<file path="src/rtl/pic_pkg.sv">
// Shared definitions for the 8259 PIC host bus initiator:
// op codes, ICW/OCW bit positions and masks, FSM encodings.
package pic_pkg;

  localparam logic [2:0] OP_INIT   = 3'd0;
  localparam logic [2:0] OP_OCW1   = 3'd1;
  localparam logic [2:0] OP_OCW2   = 3'd2;
  localparam logic [2:0] OP_OCW3   = 3'd3;
  localparam logic [2:0] OP_RD_IRR = 3'd4;
  localparam logic [2:0] OP_RD_ISR = 3'd5;
  localparam logic [2:0] OP_RD_IMR = 3'd6;
  localparam logic [2:0] OP_RSVD   = 3'd7;

  localparam int ICW1_IC4  = 0;
  localparam int ICW1_SNGL = 1;
  localparam logic [7:0] ICW1_SET = 8'h10;

  localparam logic [7:0] OCW3_RR_IRR = 8'h0A;
  localparam logic [7:0] OCW3_RR_ISR = 8'h0B;
  localparam logic [7:0] OCW2_KEEP   = 8'hE7;
  localparam logic [7:0] OCW3_KEEP   = 8'h67;
  localparam logic [7:0] OCW3_SET    = 8'h08;

  typedef enum logic [2:0] {
    PH_IDLE,
    PH_SETUP,
    PH_STROBE,
    PH_HOLD,
    PH_RECOV
  } phase_t;

  typedef enum logic [1:0] {
    ST_IDLE,
    ST_ERR,
    ST_BUSY
  } state_t;

  typedef struct packed {
    logic       rd;
    logic       a0;
    logic [7:0] d;
  } bus_op_t;

  function automatic int max3(int a, int b, int c);
    int m;
    m = (a > b) ? a : b;
    return (m > c) ? m : c;
  endfunction

endpackage

</file>
<file path="src/rtl/pic_host_bus_initiator_bus_cycle.sv">
// pic_bus_cycle: one timed PIC bus cycle SETUP/STROBE/HOLD/RECOV.
// Ports: clk, rst, start, op (rd/a0/data), d_in -> cs_n, wr_n,
// rd_n, a0, d_out, d_oe, rdata, rvalid (pulse in RECOV), done.
module pic_bus_cycle
  import pic_pkg::*;
#(
  parameter int SETUP_CYC  = 1,
  parameter int STROBE_CYC = 2,
  parameter int HOLD_CYC   = 1
) (
  input  logic       clk,
  input  logic       rst,
  input  logic       start,
  input  bus_op_t    op,
  input  logic [7:0] d_in,
  output logic       cs_n,
  output logic       wr_n,
  output logic       rd_n,
  output logic       a0,
  output logic [7:0] d_out,
  output logic       d_oe,
  output logic [7:0] rdata,
  output logic       rvalid,
  output logic       done
);

  localparam int CW =
    $clog2(max3(SETUP_CYC, STROBE_CYC, HOLD_CYC)) + 1;

  phase_t        ph, ph_nx;
  logic [CW-1:0] cnt, cnt_nx;
  bus_op_t       cur;
  logic [7:0]    samp;
  logic          active;
  logic          last;

  assign last = (cnt == '0);

  always_ff @(posedge clk) begin
    if (rst) begin
      ph     <= PH_IDLE;
      cnt    <= '0;
      cur    <= '0;
      samp   <= '0;
      rdata  <= '0;
      rvalid <= 1'b0;
    end else begin
      ph     <= ph_nx;
      cnt    <= cnt_nx;
      rvalid <= 1'b0;
      if (start && (ph == PH_IDLE || ph == PH_RECOV))
        cur <= op;
      if (ph == PH_STROBE && last && cur.rd)
        samp <= d_in;
      // publish the sample so the pulse lands in RECOV
      if (ph == PH_HOLD && last && cur.rd) begin
        rdata  <= samp;
        rvalid <= 1'b1;
      end
    end
  end

  always_comb begin
    ph_nx  = ph;
    cnt_nx = cnt;
    unique case (ph)
      PH_IDLE: begin
        if (start) begin
          ph_nx  = PH_SETUP;
          cnt_nx = CW'(SETUP_CYC - 1);
        end
      end
      PH_SETUP: begin
        if (last) begin
          ph_nx  = PH_STROBE;
          cnt_nx = CW'(STROBE_CYC - 1);
        end else begin
          cnt_nx = cnt - 1'b1;
        end
      end
      PH_STROBE: begin
        if (last) begin
          ph_nx  = PH_HOLD;
          cnt_nx = CW'(HOLD_CYC - 1);
        end else begin
          cnt_nx = cnt - 1'b1;
        end
      end
      PH_HOLD: begin
        if (last) begin
          ph_nx  = PH_RECOV;
          cnt_nx = '0;
        end else begin
          cnt_nx = cnt - 1'b1;
        end
      end
      PH_RECOV: begin
        if (start) begin
          ph_nx  = PH_SETUP;
          cnt_nx = CW'(SETUP_CYC - 1);
        end else begin
          ph_nx  = PH_IDLE;
        end
      end
      default: begin
        ph_nx  = PH_IDLE;
        cnt_nx = '0;
      end
    endcase
  end

  assign active = (ph == PH_SETUP) ||
                  (ph == PH_STROBE) ||
                  (ph == PH_HOLD);
  assign cs_n  = !active;
  assign wr_n  = !(ph == PH_STROBE && !cur.rd);
  assign rd_n  = !(ph == PH_STROBE && cur.rd);
  assign a0    = cur.a0;
  assign d_out = cur.d;
  assign d_oe  = active && !cur.rd;
  assign done  = (ph == PH_RECOV);

endmodule

</file>
<file path="src/rtl/pic_host_bus_initiator.sv">
// pic_host_bus_initiator: turns host commands into 8259 bus cycles.
// Ports: cmd_valid/ready/op/data, icw1..icw4 in; rsp_valid/data,
// cmd_err, init_done out; cs_n/wr_n/rd_n/a0/d_out/d_oe, d_in bus.
module pic_host_bus_initiator
  import pic_pkg::*;
#(
  parameter int SETUP_CYC  = 1,
  parameter int STROBE_CYC = 2,
  parameter int HOLD_CYC   = 1
) (
  input  logic       clk,
  input  logic       rst,
  input  logic       cmd_valid,
  output logic       cmd_ready,
  input  logic [2:0] cmd_op,
  input  logic [7:0] cmd_data,
  input  logic [7:0] icw1,
  input  logic [7:0] icw2,
  input  logic [7:0] icw3,
  input  logic [7:0] icw4,
  output logic       rsp_valid,
  output logic [7:0] rsp_data,
  output logic       cmd_err,
  output logic       init_done,
  output logic       cs_n,
  output logic       wr_n,
  output logic       rd_n,
  output logic       a0,
  output logic [7:0] d_out,
  output logic       d_oe,
  input  logic [7:0] d_in
);

  state_t           st, st_nx;
  bus_op_t [3:0]    plan, plan_q;
  logic [1:0]       n_last, last_q, idx;
  logic             is_init_q;
  logic             init_q;
  logic             accept, bad, go;
  logic             start, done, fin;
  bus_op_t          bop;

  assign cmd_ready = (st == ST_IDLE);
  assign accept    = cmd_valid && cmd_ready;
  assign bad       = (cmd_op == OP_RSVD) ||
                     (cmd_op != OP_INIT && !init_q);
  assign go        = accept && !bad;
  assign fin       = (st == ST_BUSY) && done &&
                     (idx == last_q);

  // bus cycle list for the command, packed from slot 0
  always_comb begin
    plan   = '0;
    n_last = 2'd0;
    unique case (1'b1)
      (cmd_op == OP_INIT): begin
        plan[0] = '{1'b0, 1'b0, icw1 | ICW1_SET};
        plan[1] = '{1'b0, 1'b1, icw2};
        n_last  = 2'd1;
        if (!icw1[ICW1_SNGL]) begin
          n_last       = n_last + 2'd1;
          plan[n_last] = '{1'b0, 1'b1, icw3};
        end
        if (icw1[ICW1_IC4]) begin
          n_last       = n_last + 2'd1;
          plan[n_last] = '{1'b0, 1'b1, icw4};
        end
      end
      (cmd_op == OP_OCW1): begin
        plan[0] = '{1'b0, 1'b1, cmd_data};
      end
      (cmd_op == OP_OCW2): begin
        plan[0] = '{1'b0, 1'b0, cmd_data & OCW2_KEEP};
      end
      (cmd_op == OP_OCW3): begin
        plan[0] = '{1'b0, 1'b0,
                    (cmd_data & OCW3_KEEP) | OCW3_SET};
      end
      (cmd_op == OP_RD_IRR): begin
        plan[0] = '{1'b0, 1'b0, OCW3_RR_IRR};
        plan[1] = '{1'b1, 1'b0, 8'h00};
        n_last  = 2'd1;
      end
      (cmd_op == OP_RD_ISR): begin
        plan[0] = '{1'b0, 1'b0, OCW3_RR_ISR};
        plan[1] = '{1'b1, 1'b0, 8'h00};
        n_last  = 2'd1;
      end
      (cmd_op == OP_RD_IMR): begin
        plan[0] = '{1'b1, 1'b1, 8'h00};
      end
      default: begin
        plan   = '0;
        n_last = 2'd0;
      end
    endcase
  end

  assign start = (st == ST_IDLE && go) ||
                 (st == ST_BUSY && done && idx != last_q);
  assign bop   = (st == ST_IDLE) ? plan[0]
                                 : plan_q[idx + 2'd1];

  always_ff @(posedge clk) begin
    if (rst) begin
      st        <= ST_IDLE;
      plan_q    <= '0;
      last_q    <= '0;
      idx       <= '0;
      is_init_q <= 1'b0;
      init_q    <= 1'b0;
    end else begin
      st <= st_nx;
      if (st == ST_IDLE && go) begin
        plan_q    <= plan;
        last_q    <= n_last;
        idx       <= '0;
        is_init_q <= (cmd_op == OP_INIT);
        if (cmd_op == OP_INIT)
          init_q <= 1'b0;
      end
      if (st == ST_BUSY && done) begin
        if (idx != last_q)
          idx <= idx + 2'd1;
        else if (is_init_q)
          init_q <= 1'b1;
      end
    end
  end

  always_comb begin
    st_nx = st;
    unique case (st)
      ST_IDLE: begin
        if (accept)
          st_nx = bad ? ST_ERR : ST_BUSY;
      end
      ST_ERR:  st_nx = ST_IDLE;
      ST_BUSY: begin
        if (fin)
          st_nx = ST_IDLE;
      end
      default: st_nx = ST_IDLE;
    endcase
  end

  assign cmd_err = (st == ST_ERR);
  // visible already in the RECOV clock of the last ICW cycle
  assign init_done = init_q || (fin && is_init_q);

  pic_bus_cycle #(
    .SETUP_CYC (SETUP_CYC),
    .STROBE_CYC(STROBE_CYC),
    .HOLD_CYC  (HOLD_CYC)
  ) u_cyc (
    .clk   (clk),
    .rst   (rst),
    .start (start),
    .op    (bop),
    .d_in  (d_in),
    .cs_n  (cs_n),
    .wr_n  (wr_n),
    .rd_n  (rd_n),
    .a0    (a0),
    .d_out (d_out),
    .d_oe  (d_oe),
    .rdata (rsp_data),
    .rvalid(rsp_valid),
    .done  (done)
  );

endmodule

</file>
<file path="config.mk">
export PLATFORM = asap7
export DESIGN_NAME = pic_host_bus_initiator
export DESIGN_NICKNAME = d
export VERILOG_FILES = /design/src/rtl/pic_pkg.sv /design/src/rtl/pic_host_bus_initiator_bus_cycle.sv /design/src/rtl/pic_host_bus_initiator.sv
export SDC_FILE = /design/constraint.sdc
export NUM_CORES = 1
export LEC_CHECK = 0
export BUFFER_PORTS_ARGS = -buffer_cell BUFx2_ASAP7_75t_R
export CORE_MARGIN = 0.5
export CORE_UTILIZATION = 36
export CORNER = TC
export CTS_CLUSTER_DIAMETER = 40
export DETAILED_ROUTE_END_ITERATION = 10
export GPL_TIMING_DRIVEN = 0
export PLACE_DENSITY = 0.65
export SETUP_SLACK_MARGIN = 10.0
export SYNTH_ARGS = -nofsm -noshare
export SYNTH_HDL_FRONTEND = slang
export SYNTH_SLANG_ARGS = --single-unit
</file>
<file path="constraint.sdc">
# times in ps, capacitances in fF
create_clock -name clk -period 345 [get_ports clk]
set_input_delay 34.5 -clock clk [delete_from_list [all_inputs] [get_ports clk]]
set_output_delay 34.5 -clock clk [all_outputs]
set_load 1 [all_outputs]
</file>
==> results.md, run 1 <==
- Worst-Margin Slew: roughly 90 ps
- Worst path max stage delay: roughly 57 ps
- Hold Path Origin: icw2[7]
- Dpl cell area: around 67 µm²
- Async SR Flop Fraction: 0%
- CTS sink cnt: 76
- Largest cells by area after synthesis: DFFHQNx1 38%, OA211x2 9.3%, AND2x2 6.5%, OAI22x1 5.9%, NAND2x1 5.6%
- M4 Use GR: about 2.3%
- LEAKAGE: between 60 and 70 nW
- # diodes: 0
- Finish-stage setup viols: 0
- Buffers on Ports: 77
- Cell taking the most area after synthesis: DFFHQNx1
- All-Layer GR Usage: roughly 8.4%
- Pwr/cell area: 7800 nW/µm²
- Design area: about 70 µm²
- Post-Synthesis Cells: 472
- Min cycle time layout: around 320 ps
- Clock root buffer master: BUFx4
- CP Capture Type: primary output
- YS warnings: 1
- Final ANT Viol Nets: 0
- Hold_buf cts: 9
- Fmax: 3.17 GHz
- Layout overhead on the synthesized area: 18.3%
- Share of the synthesized area in the top cell type: 37.5%
- RR Endpoint: plan_q[10]
- CP Launch Type: register
- Fin crit share: a little over 90%
- Critical path cell sequence: BUFx6f > NAND2x2 > OR4x1 > OR2x2 > OAI21x1 > BUFx2
- Die footprint: ~190 µm²
- CTS max path bufs: 2
- Hold Crit Class: input port to register
- Drt pass-1 iters: 4
- Top_reg_cell synth: DFFHQNx1
- Initial Utilization: 36.5%
- CTS clock-pin slew for the worst setup and hold paths: approximately 25 ps
- Routed length per placed instance: 1.90 µm
- Total power: ~0.54 mW
- Vias in the first global route: about 4300
- Hold endpoint: plan_q[17]
- Core Rows: 47
- Most common cell in the netlist: DFFHQNx1
- DR DRC count: 0
- Grt total ovfl: 0
- M3 GRT Util: 16.7%
- CTS tree: done
- Reg2Reg Depth: 6
- First-pass GRT wire length: 2050 µm
- Final setup margin: 29.4 ps
- Hold_ws: roughly 3.6 ps
- Number of DRC violations after detailed-routing iteration 0: 96
- Final #Nets: between 600 and 700
- Largest net degree at the start of global routing: 14
- Total CTS buffers: 9
- CP arrival: about 280 ps
- Seq/Total Area, Yosys: about 38%
- Maximum VDD drop: roughly 1900 µV
- CP Class: register to primary output
- Die height: ~14 µm
- CTS-repair resized insts: 0
- Worst-path fanout max: 7
- Mapped Area: 59.0 µm²
- Outcome: complete, no violations
- Routing usage on M2: ~20%
- Gr busiest metal: M2
- Pre-CTS WS: ~56 ps
- Post-Route WL: 1280 µm
- Mean Syn Cell Area: approximately 0.13 µm²
- R2r setup slk: between 50 and 60 ps
- Worst Clk Skew: 3.81 ps
- Flop and latch count out of synthesis: between 70 and 80
- Vias/cell: between 6 and 7
- Top Ports: 79
- Max-cap check violation count: 0
- Hpwl dp: around 1000 µm
- RSZ-0062 raised after global routing: no
- Core box area: around 160 µm²
- Slew margin rel.: a little over 70%
- Die width: roughly 14 µm
- Gp weighted congestion: 0.573
- CTS H-tree depth: 3
- Distinct cells, synth: 32
- Layout cell share with drive strength beyond 1: 46.5%
- Reg2Reg Launch Point: st[1]
- Hold violation count in the final report: 0
- Slowest-stage cell, CP: DFFHQNx1
- Mapped Nets: roughly 530
- TNS Setup: 0 ps
- Worst-skew pair later-pin latency: approximately 64 ps
- Slew Limit Fails: 0
- WP data required: ~310 ps
- List of most frequent post-synthesis cells: 76 x DFFHQNx1, 63 x INVx1, 47 x OA211x2, 44 x AND2x2, 38 x NAND2x1
- Via Count: 4410
- Postcts setup bufs: 0
- Cell depth of the worst hold path: 4
placed cells by master, fill, tap and decap left out, types with 2 or more instances in the layout:
| cell type | Yosys | layout |
|---|---|---|
| AOI22x1 | 11 | 11 |
| OAI21x1 | 4 | 4 |
| AO22x1 | 2 | 2 |
| BUFx2 | 34 | 122 |
| AO21x1 | 28 | 28 |
| BUFx4 | 0 | 9 |
| NOR2x1 | 13 | 13 |
| AND4x1 | 3 | 3 |
| INVx3 | 0 | 4 |
| AND3x1 | 17 | 17 |
| BUFx6f | 3 | 3 |
| INVx1 | 63 | 63 |
| AOI21x1 | 4 | 4 |
| XNOR2x2 | 2 | 2 |
| AOI211x1 | 3 | 3 |
| OR4x1 | 6 | 6 |
| OAI22x1 | 24 | 24 |
| DFFHQNx1 | 76 | 76 |
| OA211x2 | 47 | 47 |
| AND2x2 | 44 | 44 |
| BUFx3 | 4 | 4 |
| NAND2x1 | 38 | 38 |
| OA21x2 | 20 | 20 |
| OR2x2 | 5 | 5 |
| OR3x1 | 12 | 12 |
stage by stage:
step / std cells / util (%)
2_1_floorplan: 472 / -
3_3_place_gp: 643 / 41.7
3_5_place_dp: 643 / 41.7
4_1_cts: 668 / 43.1
5_1_grt: 670 / 43.2
6_report: 670 / 43.2
registers in the layout, indices dropped and copies added (netlist names):
name,flops
u_cyc.ph,3
init_q,1
u_cyc.cnt,2
is_init_q,1
u_cyc.samp,8
idx,2
u_cyc.cur,1
u_cyc.rdata,8
u_cyc.rvalid,1
last_q,2
u_cyc.d_out,8
u_cyc.a0,1
st,2
plan_q,36
cell families (layout without fill, tap and decap cells):
group,count (synthesis),after routing,synth area share (%)
AOI/OAI and AO/OA,148,148,30.1
xor gates and xnor gates,3,3,0.815
buffers and inverters,104,208,10.2
DFF,76,76,37.5
and+or+nand+nor,141,141,21.4
worst max-delay path, delay by kind of cell, from the launching register on:
kind                   cells  cell delay, ps
AOI/OAI and AO/OA          1              17
buffers and inverters      2              47
DFF                        1              57
and+or+nand+nor            3              95
worst max-delay path by stage:
| stage | startpoint | endpoint | slack, ps | cells past startpoint |
|---|---|---|---|---|
| 3_5_place_dp | st[1] | plan_q[13] | 56 | 6 |
| 4_1_cts | u_cyc.ph[1] | init_done | 28 | 6 |
| 5_1_grt | u_cyc.ph[1] | init_done | 19 | 6 |
| 6_report | u_cyc.ph[1] | init_done | 29 | 6 |
| 2_1_floorplan | u_cyc.ph[0] | u_cyc.cur[9] | 77 | 7 |
| 3_3_place_gp | st[1] | plan_q[13] | 60 | 6 |
final cells by class:
class	count	area (µm²)
Tap cell	94	2.74
Multi-Input combinational cell	292	30.9
Inverter	63	2.76
Buffer	41	3.27
Clock buffer	11	1.24
Clock inverter	5	0.408
Fill cell	854	91.9
Timing Repair Buffer	88	6.42
Sequential cell	76	22.2
layer usage:
| metal | wire, µm | part of all wire (%) |
|---|---|---|
| M7 | 0 | 0 |
| M6 | 0 | 0 |
| M5 | 38 | 3.0 |
| M4 | 102 | 8.0 |
| M3 | 610 | 48 |
| M2 | 524 | 41 |
where the power goes:
part / switching [mW] / internal [mW]
combinational: 0.0523 / 0.0488
sequential: 0.00537 / 0.269
clock: 0.0978 / 0.0711
(Power assumes the default switching activity.)
==> run 2: changes to the inputs <==
--- a/config.mk
+++ b/config.mk
@@ -12,7 +12,8 @@
 export CTS_CLUSTER_DIAMETER = 40
 export DETAILED_ROUTE_END_ITERATION = 10
 export GPL_TIMING_DRIVEN = 0
-export PLACE_DENSITY = 0.65
+export HOLD_SLACK_MARGIN = 3.0
+export PLACE_DENSITY = 0.59
 export SETUP_SLACK_MARGIN = 10.0
 export SYNTH_ARGS = -nofsm -noshare
 export SYNTH_HDL_FRONTEND = slang
==> results.md, run 2 (synthesis results as in run 1) <==
- Outcome: complete, no violations
- CP Capture Type: primary output
- Dpl cell area: about 67 µm²
- M3 Wirelength: ~640 µm
- Number of DRC violations after detailed-routing iteration 0: 91
- Slew Limit Fails: 0
- Worst Clk Skew: around 4.5 ps
- Worst-skew pair later-pin latency: about 65 ps
- WP data required: about 310 ps
- Hold endpoint: plan_q[31]
- Slew margin rel.: between 70 and 80%
- Sequential fraction of design power: 42.2%
- # diodes: 0
- Commonest non-fill, non-tap cell in the layout: BUFx2
- CP arrival: approximately 280 ps
- Via Count: ~4600
- Vias in the first global route: approximately 4400
- Drt pass-1 iters: 4
- Post-Route WL: ~1300 µm
- Layout cell share with drive strength beyond 1: between 40% and 50%
- Reg with most FFs: plan_q
- Comb pwr share: ~16%
- Grt total ovfl: 0
- Final #Nets: approximately 650
- RR Endpoint: plan_q[15]
- Worst path max stage delay: ~57 ps
- Crit path depth: 6
- Slowest-stage cell, CP: DFFHQNx1
- Sw power: 0.162 mW
- Cell depth of the worst hold path: 4
- Finish-stage setup viols: 0
- CTS sink cnt: 76
- R2r setup slk: roughly 51 ps
- CTS H-tree depth: 3
- Initial Utilization: between 30% and 40%
- CTS max path bufs: 2
- Pre-CTS WS: roughly 56 ps
- Gp weighted congestion: 0.592
- Fmax: 3.14 GHz
- LEAKAGE: around 72 nW
- CP Class: register to primary output
- Core Rows: 47
- Final setup margin: about 27 ps
- Util after Layout: a little under half
- Pwr/cell area: 8950 nW/µm²
- DR DRC count: 0
- CTS clock-pin slew for the worst setup and hold paths: about 26 ps
- Hold violation count in the final report: 0
- CTS tree: done
- Max-cap check violation count: 0
- Hold Crit Class: input port to register
- Worst-path fanout max: 7
- Top Ports: just under 80
- Max reg flops: 36
- RSZ-0062 raised after global routing: no
- Core box area: roughly 160 µm²
- Die height: ~14 µm
- All-Layer GR Usage: roughly 8.6%
- TNS Setup: 0 ps
- Hold Path Origin: icw4[1]
- Bufs and invs on worst path: 2
- Buffers on Ports: 77
- Total CTS buffers: 9
- Layout overhead on the synthesized area: 23.4%
- Design area: ~73 µm²
- Critical path cell sequence: BUFx6f > NAND2x2 > OR4x1 > OR2x2 > OAI21x1 > BUFx2
- Delay-heaviest family, CP: simple AND/OR/NAND/NOR gates
- Routed length per placed instance: 1.91 µm
- Vias/cell: 6.62
- Clock root buffer master: BUFx4
- Reg2Reg Launch Point: st[1]
- Wire length on M2: 557 µm
- Most frequent cells in the layout: 143 x BUFx2, 76 x DFFHQNx1, 63 x INVx1
- Maximum VDD drop: between 3000 and 4000 µV
- CTS-repair resized insts: 0
- Highest Signal Layer: M5
- Reg2Reg Depth: 6
- Die width: about 14 µm
- Internal: 0.490 mW
- Largest net degree at the start of global routing: 15
- First-pass GRT wire length: slightly above 2000 µm
- Min cycle time layout: 318 ps
- M4 routed WL: 90 µm
- Final ANT Viol Nets: 0
- Die footprint: 191 µm²
- Clock power frac: roughly two fifths
- Switch share: 24.8%
- Worst-Margin Slew: roughly 88 ps
- Fin crit share: around 92%
- Hpwl dp: roughly 1000 µm
- Hold_ws: 5.74 ps
- CP Launch Type: register
-- run 2: worst max path at each step --
stage	start	to	slack (ps)
6_report	u_cyc.ph[1]	init_done	27
5_1_grt	u_cyc.ph[1]	init_done	14
4_1_cts	u_cyc.ph[1]	init_done	26
3_5_place_dp	st[1]	plan_q[15]	56
3_3_place_gp	st[1]	plan_q[12]	58
2_1_floorplan	u_cyc.ph[0]	u_cyc.cur[9]	77
-- run 2: routing by layer --
metal  up-vias  global-route usage, %
M6           0                      0
M2        2442                   20.0
M5           0                   2.84
M1        1846                      -
M4          49                   2.19
M7           -                      0
M3         232                   17.1
-- run 2: cell type report --
class / instances / area (µm²)
Buffer: 41 / 3.27
Clock inverter: 2 / 0.437
Timing Repair Buffer: 108 / 7.87
Fill cell: 908 / 88.9
Clock buffer: 14 / 2.74
Multi-Input combinational cell: 292 / 30.9
Tap cell: 94 / 2.74
Sequential cell: 76 / 22.2
Inverter: 63 / 2.76
-- run 2: through the flow --
step	total power, mW	instances
floorplan	0.358	472
global placement	0.384	643
detailed placement	0.386	643
CTS	0.654	685
global route	0.670	690
finish	0.652	690
-- run 2: power groups by stage --
stage / Sequential [mW] / Combinational (mW) / Clock [mW]
5_1_grt: 0.275 / 0.111 / 0.284
3_3_place_gp: 0.286 / 0.0985 / 0
4_1_cts: 0.275 / 0.105 / 0.275
3_5_place_dp: 0.286 / 0.0994 / 0
2_1_floorplan: 0.285 / 0.0727 / 0
6_report: 0.275 / 0.105 / 0.272
-- run 2: timing repair --
| action | 4_1_cts | 5_1_grt |
|---|---|---|
| endpoints found under the setup margin | 0 | 0 |
| hold buffers | 26 | 5 |
| hold endpoints to repair | 25 | 7 |
| setup buffers | 0 | 0 |
-- run 2: worst min-delay path, delay by kind of cell --
kind	cells	cell delay (ps)
AO/OA/AOI/OAI	1	8
AND/OR/NAND/NOR	1	18
buffers and inverters	2	27
==> run 3: changes to the inputs <==
==> constraint.sdc (replaced) <==
# times in ps, capacitances in fF
create_clock -name clk -period 345 [get_ports clk]
set_input_delay 51.75 -clock clk [delete_from_list [all_inputs] [get_ports clk]]
set_output_delay 51.75 -clock clk [all_outputs]
set_load 1 [all_outputs]
==> results.md, run 3 (synthesis results as in run 1) <==
- Drt pass-1 iters: 4
- Vias in the first global route: between 4000 and 5000
- M3 Wirelength: around 630 µm
- First-pass GRT wire length: 2060 µm
- Most frequent cells in the layout: 112 x BUFx2, 76 x DFFHQNx1, 63 x INVx1
- Core box area: approximately 160 µm²
- All-Layer GR Usage: under 10%
- RSZ-0062 raised after global routing: no
- Final #Nets: approximately 630
- Worst path max stage delay: 57 ps
- Critical path cell sequence: BUFx6f > NAND2x2 > OR4x1 > OR2x2 > OAI21x1 > BUFx3
- M4 routed WL: 96 µm
- CP Capture Type: primary output
- WP data required: around 300 ps
- Maximum VDD drop: approximately 3700 µV
- Pre-CTS WS: ~50 ps
- Finish-stage setup viols: 0
- R2r setup slk: roughly 51 ps
- Core Rows: 47
- Switch share: approximately a quarter
- Top Ports: between 70 and 80
- Hold Path Origin: d_in[6]
- Delay-heaviest family, CP: simple AND/OR/NAND/NOR gates
- Layout overhead on the synthesized area: 21.3%
- Die height: approximately 14 µm
- CTS sink cnt: 76
- RR Endpoint: plan_q[15]
- Hpwl dp: 1000 µm
- Fmax: between 3 and 4 GHz
- Routed length per placed instance: 1.96 µm
- Wire length on M2: around 550 µm
- Reg2Reg Depth: 6
- Internal: roughly 0.49 mW
- Worst-skew pair later-pin latency: 65 ps
- CTS max path bufs: 2
- LEAKAGE: 72.1 nW
- Slowest-stage cell, CP: DFFHQNx1
- Reg2Reg Launch Point: st[1]
- Max-cap check violation count: 0
- Layout cell share with drive strength beyond 1: 46.5%
- Fin crit share: between 90% and 100%
- Vias/cell: 6.73
- CTS H-tree depth: 3
- Worst-Margin Slew: 87.9 ps
- Die footprint: between 150 and 200 µm²
- CP arrival: ~270 ps
- Slew margin rel.: approximately 73%
- Hold endpoint: u_cyc.samp[6]
- Clock power frac: between 40% and 50%
- CP Launch Type: register
- Number of DRC violations after detailed-routing iteration 0: 83
- Gp weighted congestion: between 0.5 and 0.6
- Grt total ovfl: 0
- Worst-path fanout max: 6
- Largest net degree at the start of global routing: 15
- Comb pwr share: 16.9%
- Pwr/cell area: about 9200 nW/µm²
- Slew Limit Fails: 0
- DR DRC count: 0
- Sw power: ~0.16 mW
- TNS Setup: 0 ps
- CTS clock-pin slew for the worst setup and hold paths: around 27 ps
- Worst Clk Skew: ~4.5 ps
- Final setup margin: between 20 and 25 ps
- Reg with most FFs: plan_q
- Die width: roughly 14 µm
- Cell depth of the worst hold path: 2
- Total CTS buffers: 9
- Max reg flops: 36
- # diodes: 0
- Min cycle time layout: 322 ps
- CTS tree: done
- Hold Crit Class: input port to register
- CP Class: register to primary output
- Initial Utilization: a little over a third
- Hold violation count in the final report: 0
- Post-Route WL: 1310 µm
- Outcome: complete, no violations
- Bufs and invs on worst path: 2
- Clock root buffer master: BUFx4
- Buffers on Ports: 77
- Final ANT Viol Nets: 0
- Commonest non-fill, non-tap cell in the layout: BUFx2
- Via Count: ~4500
- Sequential fraction of design power: 41.8%
[run 3: cell type report]
| cell class | instances | area (µm²) |
|---|---|---|
| fillers | 920 | 90.1 |
| multi-input cells | 292 | 30.9 |
| flip-flops and latches | 76 | 22.2 |
| repair buffers | 88 | 6.63 |
| plain buffers | 41 | 3.27 |
| inverters | 63 | 2.76 |
| clock buffers | 14 | 2.74 |
| well taps | 94 | 2.74 |
| clock inverters | 2 | 0.437 |
[run 3: per-layer routing]
metal / part of all wire, % / track usage [%]
M7: 0 / 0
M6: 0 / 0
M2: 42 / 19.9
M4: 7.3 / 2.11
M5: 2.9 / 2.95
M3: 48 / 16.8
[run 3: repair_timing]
item | CTS | global route
hold buffers | 1 | 0
setup endpoints to repair | 1 | 1
gates resized for setup | 0 | 1
endpoints found under the hold margin | 1 | 0
setup buffers | 0 | 10
pin swaps | 1 | 2
[run 3: how the worst max path moves through the flow]
stage,cells after the start,start,to,slack (ps)
after detailed placement,7,cmd_op[0],plan_q[35],50
after global routing,6,u_cyc.ph[0],init_done,11
final,6,u_cyc.ph[0],init_done,23
after CTS,6,u_cyc.ph[1],init_done,11
after global placement,7,cmd_op[0],plan_q[12],52
after floorplan,7,u_cyc.ph[0],u_cyc.cur[9],77
[run 3: per-stage QoR]
| step | cells | area [µm²] | hold slack [ps] | util, % | power (mW) |
|---|---|---|---|---|---|
| 2_1_floorplan | 472 | 59.0 | 53.8 | - | 0.358 |
| 3_5_place_dp | 643 | 67.4 | 68.1 | 41.7 | 0.386 |
| 3_3_place_gp | 643 | 67.4 | 68.5 | 41.7 | 0.384 |
| 4_1_cts | 660 | 70.6 | 12.4 | 43.7 | 0.650 |
| 6_report | 670 | 71.6 | 15.1 | 44.3 | 0.658 |
| 5_1_grt | 670 | 71.6 | 9.25 | 44.3 | 0.676 |
[run 3: power groups by stage]
stage | Sequential [mW] | Combinational [mW] | Clock, mW
finish | 0.275 | 0.111 | 0.272
floorplan | 0.285 | 0.0727 | 0
CTS | 0.275 | 0.0998 | 0.275
global route | 0.275 | 0.117 | 0.284
global placement | 0.286 | 0.0985 | 0
detailed placement | 0.286 | 0.0994 | 0
